<file path="src/rtl/pipeline_trace_monitor.sv">
// rtl/pipeline_trace_monitor.sv - retirement trace FIFO with hang detection and statistics
module pipeline_trace_monitor #(
  parameter int XLEN        = 32,
  parameter int DEPTH       = 16,
  parameter int HANG_CYCLES = 64,
  parameter int OVERWRITE   = 0
) (
  input  logic                   Clk,
  input  logic                   reset,
  input  logic                   clear,
  input  logic                   wb_valid,
  input  logic [4:0]             wb_rd,
  input  logic [XLEN-1:0]        wb_data,
  input  logic [XLEN-1:0]        wb_pc,
  input  logic [XLEN-1:0]        fetch_pc,
  input  logic                   rd_ready,
  output logic                   rd_valid,
  output logic [4:0]             rd_rd,
  output logic [XLEN-1:0]        rd_data,
  output logic [XLEN-1:0]        rd_pc,
  output logic [$clog2(DEPTH):0] level,
  output logic [31:0]            retired_count,
  output logic [31:0]            cycle_count,
  output logic                   overflow,
  output logic                   hang
);

  localparam int PW = $clog2(DEPTH);
  localparam int LW = PW + 1;
  localparam int SW = $clog2(HANG_CYCLES) + 1;
  localparam int EW = 5 + 2 * XLEN;
  localparam logic [LW-1:0] FULL_LEVEL  = LW'(DEPTH);
  localparam logic [SW-1:0] STALL_LIMIT = SW'(HANG_CYCLES - 1);
  localparam bit            EVICT       = (OVERWRITE != 0);

  typedef enum logic [0:0] {RUN, HUNG} state_t;

  state_t          state;
  state_t          state_nxt;
  logic [EW-1:0]   mem [DEPTH];
  logic [PW-1:0]   wr_ptr;
  logic [PW-1:0]   rd_ptr;
  logic [SW-1:0]   stall;
  logic [XLEN-1:0] prev_pc;
  logic [EW-1:0]   head;
  logic            full;
  logic            push_req;
  logic            pop;
  logic            push_full_only;
  logic            do_write;
  logic            adv_rd;

  // A full buffer with a simultaneous pop still accepts the push; only an
  // unpaired push into a full buffer overflows (and may evict the head).
  assign rd_valid       = (level != '0);
  assign full           = (level == FULL_LEVEL);
  assign push_req       = (state == RUN) && wb_valid && (wb_rd != 5'd0);
  assign pop            = rd_valid && rd_ready;
  assign push_full_only = push_req && full && !pop;
  assign do_write       = push_req && (!full || pop || EVICT);
  assign adv_rd         = pop || (push_full_only && EVICT);
  assign hang           = (state == HUNG);

  // Head fields are gated so stale storage never appears on an empty buffer.
  assign head    = mem[rd_ptr];
  assign rd_rd   = rd_valid ? head[EW-1 -: 5]        : '0;
  assign rd_data = rd_valid ? head[2*XLEN-1 -: XLEN] : '0;
  assign rd_pc   = rd_valid ? head[XLEN-1:0]         : '0;

  // FSM state register.
  always_ff @(posedge Clk or negedge reset) begin
    if (!reset) state <= RUN;
    else        state <= state_nxt;
  end

  // Next state: hang once the PC has been stuck long enough; only clear leaves HUNG.
  always_comb begin
    state_nxt = state;
    if (clear)                                 state_nxt = RUN;
    else if (state == RUN && stall == STALL_LIMIT) state_nxt = HUNG;
  end

  // Trace storage; no reset needed because level gates what is visible.
  always_ff @(posedge Clk) begin
    if (do_write && !clear) mem[wr_ptr] <= {wb_rd, wb_data, wb_pc};
  end

  // Pointers, occupancy and the sticky overflow flag.
  always_ff @(posedge Clk or negedge reset) begin
    if (!reset) begin
      wr_ptr   <= '0;
      rd_ptr   <= '0;
      level    <= '0;
      overflow <= 1'b0;
    end else if (clear) begin
      wr_ptr   <= '0;
      rd_ptr   <= '0;
      level    <= '0;
      overflow <= 1'b0;
    end else begin
      if (do_write) wr_ptr <= wr_ptr + PW'(1);
      if (adv_rd)   rd_ptr <= rd_ptr + PW'(1);
      if (push_req && !full && !pop)   level <= level + LW'(1);
      else if (pop && !push_req)       level <= level - LW'(1);
      if (push_full_only) overflow <= 1'b1;
    end
  end

  // Saturating statistics, frozen while hung.
  always_ff @(posedge Clk or negedge reset) begin
    if (!reset) begin
      retired_count <= '0;
      cycle_count   <= '0;
    end else if (clear) begin
      retired_count <= '0;
      cycle_count   <= '0;
    end else if (state == RUN) begin
      if (cycle_count != 32'hFFFF_FFFF) cycle_count <= cycle_count + 32'd1;
      if (push_req && retired_count != 32'hFFFF_FFFF) retired_count <= retired_count + 32'd1;
    end
  end

  // Stall counter tracks how long the fetch PC has stayed put.
  always_ff @(posedge Clk or negedge reset) begin
    if (!reset) begin
      stall   <= '0;
      prev_pc <= '0;
    end else begin
      prev_pc <= fetch_pc;
      if (clear)                     stall <= '0;
      else if (state == RUN) begin
        if (fetch_pc != prev_pc)     stall <= '0;
        else                         stall <= stall + SW'(1);
      end
    end
  end

endmodule

</file>
<file path="config.mk">
export PLATFORM = asap7
export DESIGN_NAME = pipeline_trace_monitor
export DESIGN_NICKNAME = d
export VERILOG_FILES = /design/src/rtl/pipeline_trace_monitor.sv
export SDC_FILE = /design/constraint.sdc
export NUM_CORES = 1
export LEC_CHECK = 0
export BUFFER_PORTS_ARGS = -buffer_cell BUFx3_ASAP7_75t_R
export CAP_MARGIN = 10
export CORE_ASPECT_RATIO = 1.5
export CORE_UTILIZATION = 45
export CORNER = TC
export DETAILED_ROUTE_END_ITERATION = 6
export SKIP_CTS_REPAIR_TIMING = 1
export SLEW_MARGIN = 20
export SYNTH_ARGS = -nofsm -noshare
export SYNTH_HDL_FRONTEND = slang
export SYNTH_SLANG_ARGS = --single-unit
</file>
<file path="constraint.sdc">
# times in ps, capacitances in fF
create_clock -name Clk -period 1190 [get_ports Clk]
set_clock_uncertainty 15 [all_clocks]
set_input_delay 59.5 -clock Clk [delete_from_list [all_inputs] [get_ports Clk]]
set_output_delay 59.5 -clock Clk [all_outputs]
set_load 3 [all_outputs]
</file>
==> flow_metrics.env, run 1 <==
export IMPL_powerDensity_nw_per_um2=4170
export IMPL_cp_end_kind="output pin"
export IMPL_regToRegSetupSlack_ps=577
export IMPL_r2r_start="hang"
export IMPL_via_count=57400
export IMPL_crit_arrival_ps=686
export IMPL_cts_tree="built"
export IMPL_r2r_end="mem[8][24]"
export IMPL_clock_sinks=1222
export IMPL_drive_above_1_share_pct=29.4
export IMPL_holdPathEnd="mem[10][45]"
export IMPL_holdPathStages=4
export IMPL_start_util_pct=45.3
export IMPL_yosys_cell_types_count=39
export IMPL_tightest_slew_ps=366
export IMPL_n_fill_cell=9357
export IMPL_layout_nets=6989
export IMPL_fin_crit_ps=760
export IMPL_ys_flop_type="DFFHQNx1"
export IMPL_worst_slack_ps=430
export IMPL_wirelength_um=19200
export IMPL_hold_ws_ps=1.83
export IMPL_grt_pass1_vias=49500
export IMPL_grt_pass1_wl_um=27800
export IMPL_dieWidth_um=37.3
export IMPL_num_antenna_cells=0
export IMPL_clkTransAtPathRegs_ps=23
export IMPL_route_detailed_drc=0
export IMPL_min_from="wb_data[13]"
export IMPL_antenna_left=0
export IMPL_track_usage_pct=10.6
export IMPL_timing_final_crit_share_pct=63.9
export IMPL_dp_hpwl_um=9970
export IMPL_dpl_cell_count=6977
export IMPL_dieArea_um2=2050
export IMPL_hold_path_class="in -> reg"
export IMPL_ys_ff_latch=1222
export IMPL_cts_buffer_depth=3
export IMPL_path_class="reg -> out"
export IMPL_gp_congestion=0.541
export IMPL_die_y_um=54.9
export IMPL_drt_iter0_markers=1104
export IMPL_tns_ps=0
export IMPL_critPathLaunchType="flop"
export IMPL_synth_area_per_cell_um2=0.127
export IMPL_core_region_area_um2=1850
export IMPL_peakVddDrop_mv=2.07
export IMPL_htree_num_levels=2
export IMPL_crit_path_max_fanout=151
export IMPL_async_flop_share_pct=9.66
export IMPL_vias_per_cell=7.74
export IMPL_clk_latency_ps=103
export IMPL_ff2ff_path_depth=9
export IMPL_dp_slack_ps=587
export IMPL_fmax_ghz=1.32
export IMPL_maxSlewHeadroom_pct=-14.3
export IMPL_rsz0062_at_grt="false"
export IMPL_maxSlewViolCount=45
export IMPL_yosysWarnings=1
export IMPL_gr_total_overflow=0
export IMPL_io_buffers=246
export IMPL_cap_violations=0
export IMPL_rows=195
export IMPL_cts_root_buf="BUFx16f"
export IMPL_hold_viol_final=0
export IMPL_final_cells=7418
export IMPL_wire_per_inst_um=2.59
export IMPL_synth_yosys_seq_area_share_pct=43.7
export IMPL_p_leak_nw=870
export IMPL_final_setup_viol_count=0
export IMPL_dr_pass1_iters=4
export IMPL_cts_buffers=61
export IMPL_area_growth_pct=7.87
export IMPL_io_pins=247
export IMPL_violations="max-slew violations"
export IMPL_syn_inst=6636
export IMPL_outcome="finished, violations left"
export IMPL_required_ps=1116
export IMPL_grt_start_max_net_pins=152
export IMPL_synthesis_area_um2=840
layout by cell type, fill, tap and decap left out, types with 3 or more instances in the layout:
cell type / count
BUFx3: 282
INVx3: 9
BUFx24: 66
XOR2x2: 3
TIEHIx1: 118
BUFx16f: 6
AOI211x1: 9
BUFx4f: 8
OR5x1: 23
XNOR2x2: 28
AND2x2: 20
OA21x2: 630
AO22x1: 4
AND4x1: 9
DFFASRHQNx1: 118
OR3x1: 316
INVx1: 639
AND5x1: 5
AND3x1: 168
NOR2x1: 577
NAND3x1: 4
OR4x1: 33
BUFx10: 23
OAI22x1: 5
NOR3x1: 6
NAND2x1: 1122
DFFHQNx1: 1104
OR2x2: 16
AO31x2: 4
BUFx2: 332
BUFx6f: 22
OA211x2: 574
AO21x1: 582
OAI21x1: 30
AOI21x1: 15
worst max-delay path by stage:
| stage | start | to | cells past startpoint |
|---|---|---|---|
| after global routing | rd_ptr[1] | rd_pc[17] | 8 |
| after CTS | rd_ptr[1] | rd_pc[23] | 8 |
| final | rd_ptr[0] | rd_data[0] | 8 |
| after detailed placement | wb_rd[1] | mem[4][37] | 7 |
| after floorplan | level[2] | level[3] | 10 |
| after global placement | wb_rd[1] | mem[4][37] | 7 |
final cells by class:
| cell class | instances | area [µm²] | share of cell area [%] |
|---|---|---|---|
| multi-input combinational | 4193 | 401 | 44.3 |
| tap | 488 | 14.2 | 1.57 |
| clock inverter | 11 | 1.01 | 0.111 |
| clock buffer | 101 | 32.0 | 3.53 |
| timing repair buffer | 640 | 57.1 | 6.30 |
| tie | 118 | 5.16 | 0.570 |
| inverter | 645 | 28.4 | 3.13 |
| sequential | 1222 | 367 | 40.5 |
Yosys cell counts, types with 3 or more instances:
master	count	area share, %
AND2x2	20	0.21
AND3x1	168	1.8
AND4x1	9	0.11
AND5x1	5	0.069
AO21x1	582	6.1
AO22x1	4	0.063
AO31x2	4	0.11
AOI211x1	9	0.19
AOI21x1	15	0.21
BUFx2	486	4.2
BUFx3	85	0.89
BUFx6f	4	0.069
DFFASRHQNx1	118	5.3
DFFHQNx1	1104	38
INVx1	644	3.4
NAND2x1	1122	12
NAND3x1	4	0.076
NOR2x1	577	6.0
NOR3x1	6	0.11
OA211x2	574	8.0
OA21x2	630	7.7
OAI21x1	30	0.42
OAI22x1	5	0.087
OR2x2	16	0.17
OR3x1	316	3.3
OR4x1	33	0.40
OR5x1	23	0.32
XNOR2x2	28	0.53
XOR2x2	3	0.057
critical path, cell delays in order, from the launching register on:
cell         delay, ps
DFFASRHQNx1         73
BUFx10              48
BUFx10             105
NAND2x1             48
OA211x2             35
OR3x1               18
AND3x1              26
OA21x2              24
BUFx3               21
through the flow:
stage	total power, mW	cell area (µm²)	utilization (%)
after global placement	2.77	845	45.6
after detailed placement	2.77	845	45.6
final	3.78	906	48.9
after CTS	3.77	878	47.4
after global routing	3.89	906	48.9
after floorplan	2.52	845	-
layer usage:
metal / GRT usage (%) / wire length, µm / part of all wire [%] / up-vias
M1: - / - / - / 22200
M6: 0 / 0 / 0 / 0
M4: 2.20 / 1390 / 7.3 / 234
M2: 25.2 / 7880 / 41 / 32500
M5: 1.57 / 287 / 1.5 / 2
M3: 22.4 / 9620 / 50 / 2423
M7: 0 / 0 / 0 / -
state kept, by name, indices dropped and copies added (netlist names):
name / count
rd_ptr: 4
mem: 1104
prev_pc: 32
hang: 1
wr_ptr: 4
retired_count: 32
stall: 7
overflow: 1
cycle_count: 32
level: 5
logic make-up after synthesis:
family                   after synthesis  synth area share, %
AND/OR/NAND/NOR                     2302                 24.3
XOR/XNOR                              31                0.592
AO/OA/AOI/OAI                       1858                 22.9
other                                  1              0.00521
flip-flops                          1222                 43.7
adder cells (fa/ha/maj)                2               0.0486
buffers and inverters               1220                 8.54
report_power, final:
part	internal, mW	switching [mW]	total, mW
sequential	1.41	0.104	1.51
combinational	0.638	0.605	1.24
clock	0.595	0.427	1.02
Note: power is estimated with default switching activity, not from simulation.
==> inputs of run 2 (changes only) <==
==> constraint.sdc (replaced) <==
# times in ps, capacitances in fF
create_clock -name Clk -period 790 [get_ports Clk]
set_clock_uncertainty 15 [all_clocks]
set_input_delay 39.5 -clock Clk [delete_from_list [all_inputs] [get_ports Clk]]
set_output_delay 39.5 -clock Clk [all_outputs]
set_load 3 [all_outputs]
==> run 2 against run 1 <==
The run ends with negative hold slack unresolved. Sequential share of layout area fell by 0.50 points. Cell count is 1.1% higher. Total power grew 53%. Utilization grew 0.61 points. Sequential power rose by 51%. Register-to-register slack got worse by 290 ps. Cell area rose by 1.2%. Die area is the same. First-iteration DRC count rose by 9.4%. Critical path type unchanged. Critical endpoint is now rd_rd[1]. Largest cell class unchanged.
==> flow_metrics.env, run 2 (synthesized netlist as in run 1, its figures left out) <==
export IMPL_hold_ws_ps=-0.455
export IMPL_maxSlewHeadroom_pct=16.4
export IMPL_cp_end_kind="output pin"
export IMPL_dieWidth_um=37.3
export IMPL_maxSlewViolCount=0
export IMPL_fmax_ghz=1.69
export IMPL_grt_pass1_wl_um=27700
export IMPL_wire_per_inst_um=2.50
export IMPL_ff2ff_path_depth=7
export IMPL_gr_total_overflow=0
export IMPL_cts_buffer_depth=3
export IMPL_crit_path_max_fanout=131
export IMPL_hold_viol_final=1
export IMPL_layout_commonest_cell="NAND2x1"
export IMPL_finalPower_mw=5.77
export IMPL_path_class="reg -> out"
export IMPL_io_pins=247
export IMPL_drt_iter0_markers=1208
export IMPL_r2r_end="mem[2][57]"
export IMPL_violations="negative hold slack"
export IMPL_wirelength_um=18800
export IMPL_dp_hpwl_um=9880
export IMPL_vias_per_cell=7.60
export IMPL_clk_latency_ps=102
export IMPL_rsz0062_at_grt="false"
export IMPL_fin_area_um2=917
export IMPL_hold_path_class="in -> async"
export IMPL_area_growth_pct=9.22
export IMPL_largest_reg_flops=1104
export IMPL_antenna_left=0
export IMPL_cts_buffers=61
export IMPL_cap_violations=0
export IMPL_multi_input_area_um2=401
export IMPL_io_buffers=246
export IMPL_num_antenna_cells=0
export IMPL_dieArea_um2=2050
export IMPL_outcome="finished, violations left"
export IMPL_tightest_slew_ps=267
export IMPL_die_y_um=54.9
export IMPL_fin_crit_ps=592
export IMPL_start_util_pct=45.3
export IMPL_clock_sinks=1222
export IMPL_peakVddDrop_mv=3.27
export IMPL_layout_nets=7069
export IMPL_track_usage_pct=10.5
export IMPL_p_leak_nw=891
export IMPL_crit_arrival_ps=537
export IMPL_grt_pass1_vias=49700
export IMPL_n_fill_cell=9270
export IMPL_final_setup_viol_count=0
export IMPL_gp_congestion=0.538
export IMPL_critPathLaunchType="flop"
export IMPL_core_region_area_um2=1850
export IMPL_clkTransAtPathRegs_ps=17
export IMPL_r2r_start="hang"
export IMPL_dr_pass1_iters=4
export IMPL_cts_root_buf="BUFx16f"
export IMPL_cts_tree="built"
export IMPL_largest_register="mem"
export IMPL_required_ps=736
export IMPL_regArea_um2=367
export IMPL_final_util_pct=49.5
export IMPL_dpl_cell_area_um2=848
export IMPL_htree_num_levels=2
export IMPL_powerDensity_nw_per_um2=6300
export IMPL_tns_ps=0
export IMPL_drive_above_1_share_pct=30.2
export IMPL_rows=195
export IMPL_mostFrequentLayoutCells="NAND2x1, DFFHQNx1, INVx1"
export IMPL_route_detailed_drc=0
export IMPL_via_count=57000
export IMPL_timing_final_crit_share_pct=74.9
export IMPL_grt_start_max_net_pins=164
export IMPL_regToRegSetupSlack_ps=287
run 2: cell types whose count changed in the layout (fill, tap and decap cells not counted), sizes merged:
cell	change
CKINVDC	+2
BUF	+78
run 2: worst max-delay path by stage:
| stage | startpoint | to | depth (start not counted) |
|---|---|---|---|
| 6_report | rd_ptr[0] | rd_rd[1] | 9 |
| 3_5_place_dp | wb_rd[4] | level[3] | 11 |
| 2_1_floorplan | level[2] | level[3] | 10 |
| 5_1_grt | rd_ptr[1] | rd_data[9] | 7 |
| 4_1_cts | rd_ptr[0] | rd_pc[23] | 8 |
| 3_3_place_gp | wb_rd[4] | level[3] | 11 |
run 2: worst max-delay path, stage by stage (launching register included):
cell,delay (ps)
DFFASRHQNx1,97
BUFx6f,40
BUFx24,30
BUFx24,46
NAND2x1,38
OA211x2,33
OR3x1,17
AND3x1,24
OA21x2,26
BUFx3,23
run 2: metrics by stage:
stage                     setup slack, ps  instances  hold slack [ps]
after floorplan                       377       6753             3.34
after global placement                255       6985             30.2
after detailed placement              251       6986             30.4
after CTS                             172       7098            -95.4
after global routing                  176       7498           -0.368
final                                 198       7498           -0.455
run 2: layer usage:
| layer | vias up | share of wire, % | routed length, µm | track usage [%] |
|---|---|---|---|---|
| M4 | 206 | 7.2 | 1350 | 2.07 |
| M7 | - | 0 | 0 | 0 |
| M6 | 0 | 0 | 0 | 0 |
| M5 | 0 | 1.6 | 302 | 1.52 |
| M2 | 32100 | 41 | 7690 | 24.9 |
| M1 | 22400 | - | - | - |
| M3 | 2246 | 50 | 9430 | 22.3 |
run 2: cell type report:
| cell class | count | area share, % |
|---|---|---|
| tie | 118 | 0.563 |
| multi-input combinational | 4193 | 43.7 |
| sequential | 1222 | 40.0 |
| timing repair buffer | 720 | 7.21 |
| inverter | 645 | 3.10 |
| clock buffer | 99 | 3.66 |
| clock inverter | 13 | 0.173 |
| tap | 488 | 1.55 |
run 2: where the power goes:
| group | internal [mW] | total, mW | switching (mW) |
|---|---|---|---|
| Combinational | 0.976 | 1.89 | 0.917 |
| Sequential | 2.12 | 2.28 | 0.156 |
| Clock | 0.949 | 1.60 | 0.653 |
| Total | 4.05 | 5.77 | 1.73 |
==> inputs of run 3 (changes only) <==
==> constraint.sdc (replaced) <==
# times in ps, capacitances in fF
create_clock -name Clk -period 560 [get_ports Clk]
set_clock_uncertainty 15 [all_clocks]
set_input_delay 28 -clock Clk [delete_from_list [all_inputs] [get_ports Clk]]
set_output_delay 28 -clock Clk [all_outputs]
set_load 3 [all_outputs]
==> run 3 against run 2 <==
Clock power rose by 46%. Cell count rose by 1.6%. Critical path type unchanged. Combinational power is 41% higher. Non-clock buffer count is 120 higher. The run now ends clean. Global-route usage about the same. Worst setup slack worse by 180 ps.
==> flow_metrics.env, run 3 (synthesized netlist as in run 1, its figures left out) <==
export IMPL_outcome="completed"
export IMPL_powerDensity_nw_per_um2=8870
export IMPL_rows=195
export IMPL_wl_m3_um=9500
export IMPL_tightest_slew_ps=277
export IMPL_grt_use_m4_pct=2.07
export IMPL_crit_arrival_ps=501
export IMPL_wl_m2_um=7700
export IMPL_layout_commonest_cell="NAND2x1"
export IMPL_via_count=57900
export IMPL_slowest_stage="DFFASRHQNx1"
export IMPL_area_growth_pct=10.3
export IMPL_dieWidth_um=37.3
export IMPL_wire_per_inst_um=2.48
export IMPL_cts_tree="built"
export IMPL_p_leak_nw=901
export IMPL_cts_root_buf="BUFx16f"
export IMPL_fmax_ghz=1.84
export IMPL_hold_viol_final=0
export IMPL_antenna_left=0
export IMPL_largest_register="mem"
export IMPL_timing_final_crit_share_pct=97.2
export IMPL_route_detailed_drc=0
export IMPL_power_frac_clock_pct=28.4
export IMPL_grt_pass1_vias=49900
export IMPL_dr_pass1_iters=4
export IMPL_rsz0062_at_grt="false"
export IMPL_switching_share_pct=29.8
export IMPL_grt_use_m2_pct=25.0
export IMPL_dp_hpwl_um=10300
export IMPL_tns_ps=0
export IMPL_grt_start_max_net_pins=279
export IMPL_layout_nets=7189
export IMPL_final_setup_viol_count=0
export IMPL_p_int_mw=5.77
export IMPL_vias_per_cell=7.61
export IMPL_hold_path_class="in -> reg"
export IMPL_clkTransAtPathRegs_ps=20
export IMPL_wirelength_um=18900
export IMPL_power_frac_seq_pct=39.1
export IMPL_path_class="reg -> out"
export IMPL_critPathLaunchType="flop"
export IMPL_peakVddDrop_mv=5.24
export IMPL_clock_sinks=1222
export IMPL_cts_buffers=61
export IMPL_dpl_cell_count=7021
export IMPL_gr_total_overflow=0
export IMPL_top_usage_layer="M2"
export IMPL_htree_num_levels=2
export IMPL_crit_path_max_fanout=118
export IMPL_drive_above_1_share_pct=31.4
export IMPL_worstPathCellList="BUFx6f -> BUFx24 -> NAND2x1 -> OA211x2 -> OR3x1 -> AND3x1 -> OA21x2 -> BUFx3"
export IMPL_largest_reg_flops=1104
export IMPL_clk_latency_ps=102
export IMPL_grt_pass1_wl_um=27700
export IMPL_m3_usage_pct=22.2
export IMPL_io_buffers=246
export IMPL_slowest_delay_ps=84
export IMPL_final_cells=7618
export IMPL_comb_power_share_pct=32.5
export IMPL_core_region_area_um2=1850
export IMPL_gp_congestion=0.549
export IMPL_hold_ws_ps=4.40
export IMPL_fin_crit_ps=544
export IMPL_finalPower_mw=8.21
export IMPL_die_y_um=54.9
export IMPL_cap_violations=0
export IMPL_route_m4_wl_um=1410
export IMPL_final_util_pct=49.9
export IMPL_num_antenna_cells=0
export IMPL_switchingPower_mw=2.44
export IMPL_mostFrequentLayoutCells="NAND2x1, DFFHQNx1, INVx1"
export IMPL_track_usage_pct=10.5
export IMPL_io_pins=247
export IMPL_drt_iter0_markers=1201
export IMPL_maxSlewViolCount=0
export IMPL_dieArea_um2=2050
export IMPL_cp_end_kind="output pin"
export IMPL_start_util_pct=45.3
export IMPL_required_ps=517
export IMPL_maxSlewHeadroom_pct=13.5
export IMPL_cts_buffer_depth=3
[run 3: cell count changes in the layout (fill, tap and decap cells not counted), moves of 2 or more]
| cell | previous run | this run |
|---|---|---|
| BUFx16f | 8 | 5 |
| BUFx2 | 391 | 490 |
| BUFx24 | 78 | 76 |
| BUFx3 | 281 | 293 |
| BUFx4f | 11 | 8 |
| BUFx6f | 26 | 44 |
| CKINVDCx5p33 | 1 | 3 |
| INVx3 | 10 | 8 |
[run 3: area by class of cell]
| cell class | count | area [µm²] |
|---|---|---|
| sequential | 1222 | 367 |
| timing repair buffer | 840 | 73.1 |
| tap | 488 | 14.2 |
| fill | 9421 | 928 |
| clock inverter | 14 | 2.19 |
| tie | 118 | 5.16 |
| inverter | 645 | 28.4 |
| multi-input combinational | 4193 | 401 |
| clock buffer | 98 | 34.9 |
[run 3: routing by layer]
layer / share of wire [%] / vias to the layer above
M4: 7.5 / 210
M3: 50 / 2465
M7: 0 / -
M6: 0 / 0
M5: 1.5 / 0
M2: 41 / 32600
M1: - / 22600
[run 3: path summary, 6_finish.rpt]
check	startpoint	end	slack (ps)	depth (start not counted)
max	rd_ptr[0]	rd_data[5]	16	8
min	wb_pc[23]	mem[11][23]	4	5
max reg2reg	level[2]	mem[12][63]	45	8
min reg2reg	cycle_count[31]	cycle_count[31]	47	1
max in group asynchronous	reset	retired_count[6]	425	7
min in group asynchronous	reset	cycle_count[21]	10	7
[run 3: metrics by stage]
stage / area, µm² / worst slack [ps]
after floorplan: 845 / 147
after global placement: 852 / 98.7
after detailed placement: 852 / 99.3
after CTS: 889 / 31.3
after global routing: 926 / 7.63
final: 926 / 15.9
[run 3: worst max-delay path, delay by kind of cell, from the launching register on]
| kind | cells | cell delay (ps) |
|---|---|---|
| AOI/OAI and AO/OA | 2 | 57 |
| buffers and inverters | 3 | 110 |
| and+or+nand+nor | 3 | 84 |
| DFF | 1 | 84 |
[run 3: power groups by stage]
stage               clock, mW  combinational (mW)  sequential, mW
global placement            0                2.61            3.30
finish                   2.33                2.67            3.21
CTS                      2.35                2.62            3.21
detailed placement          0                2.61            3.30
floorplan                   0                2.09            3.28
global route             2.42                2.80            3.22
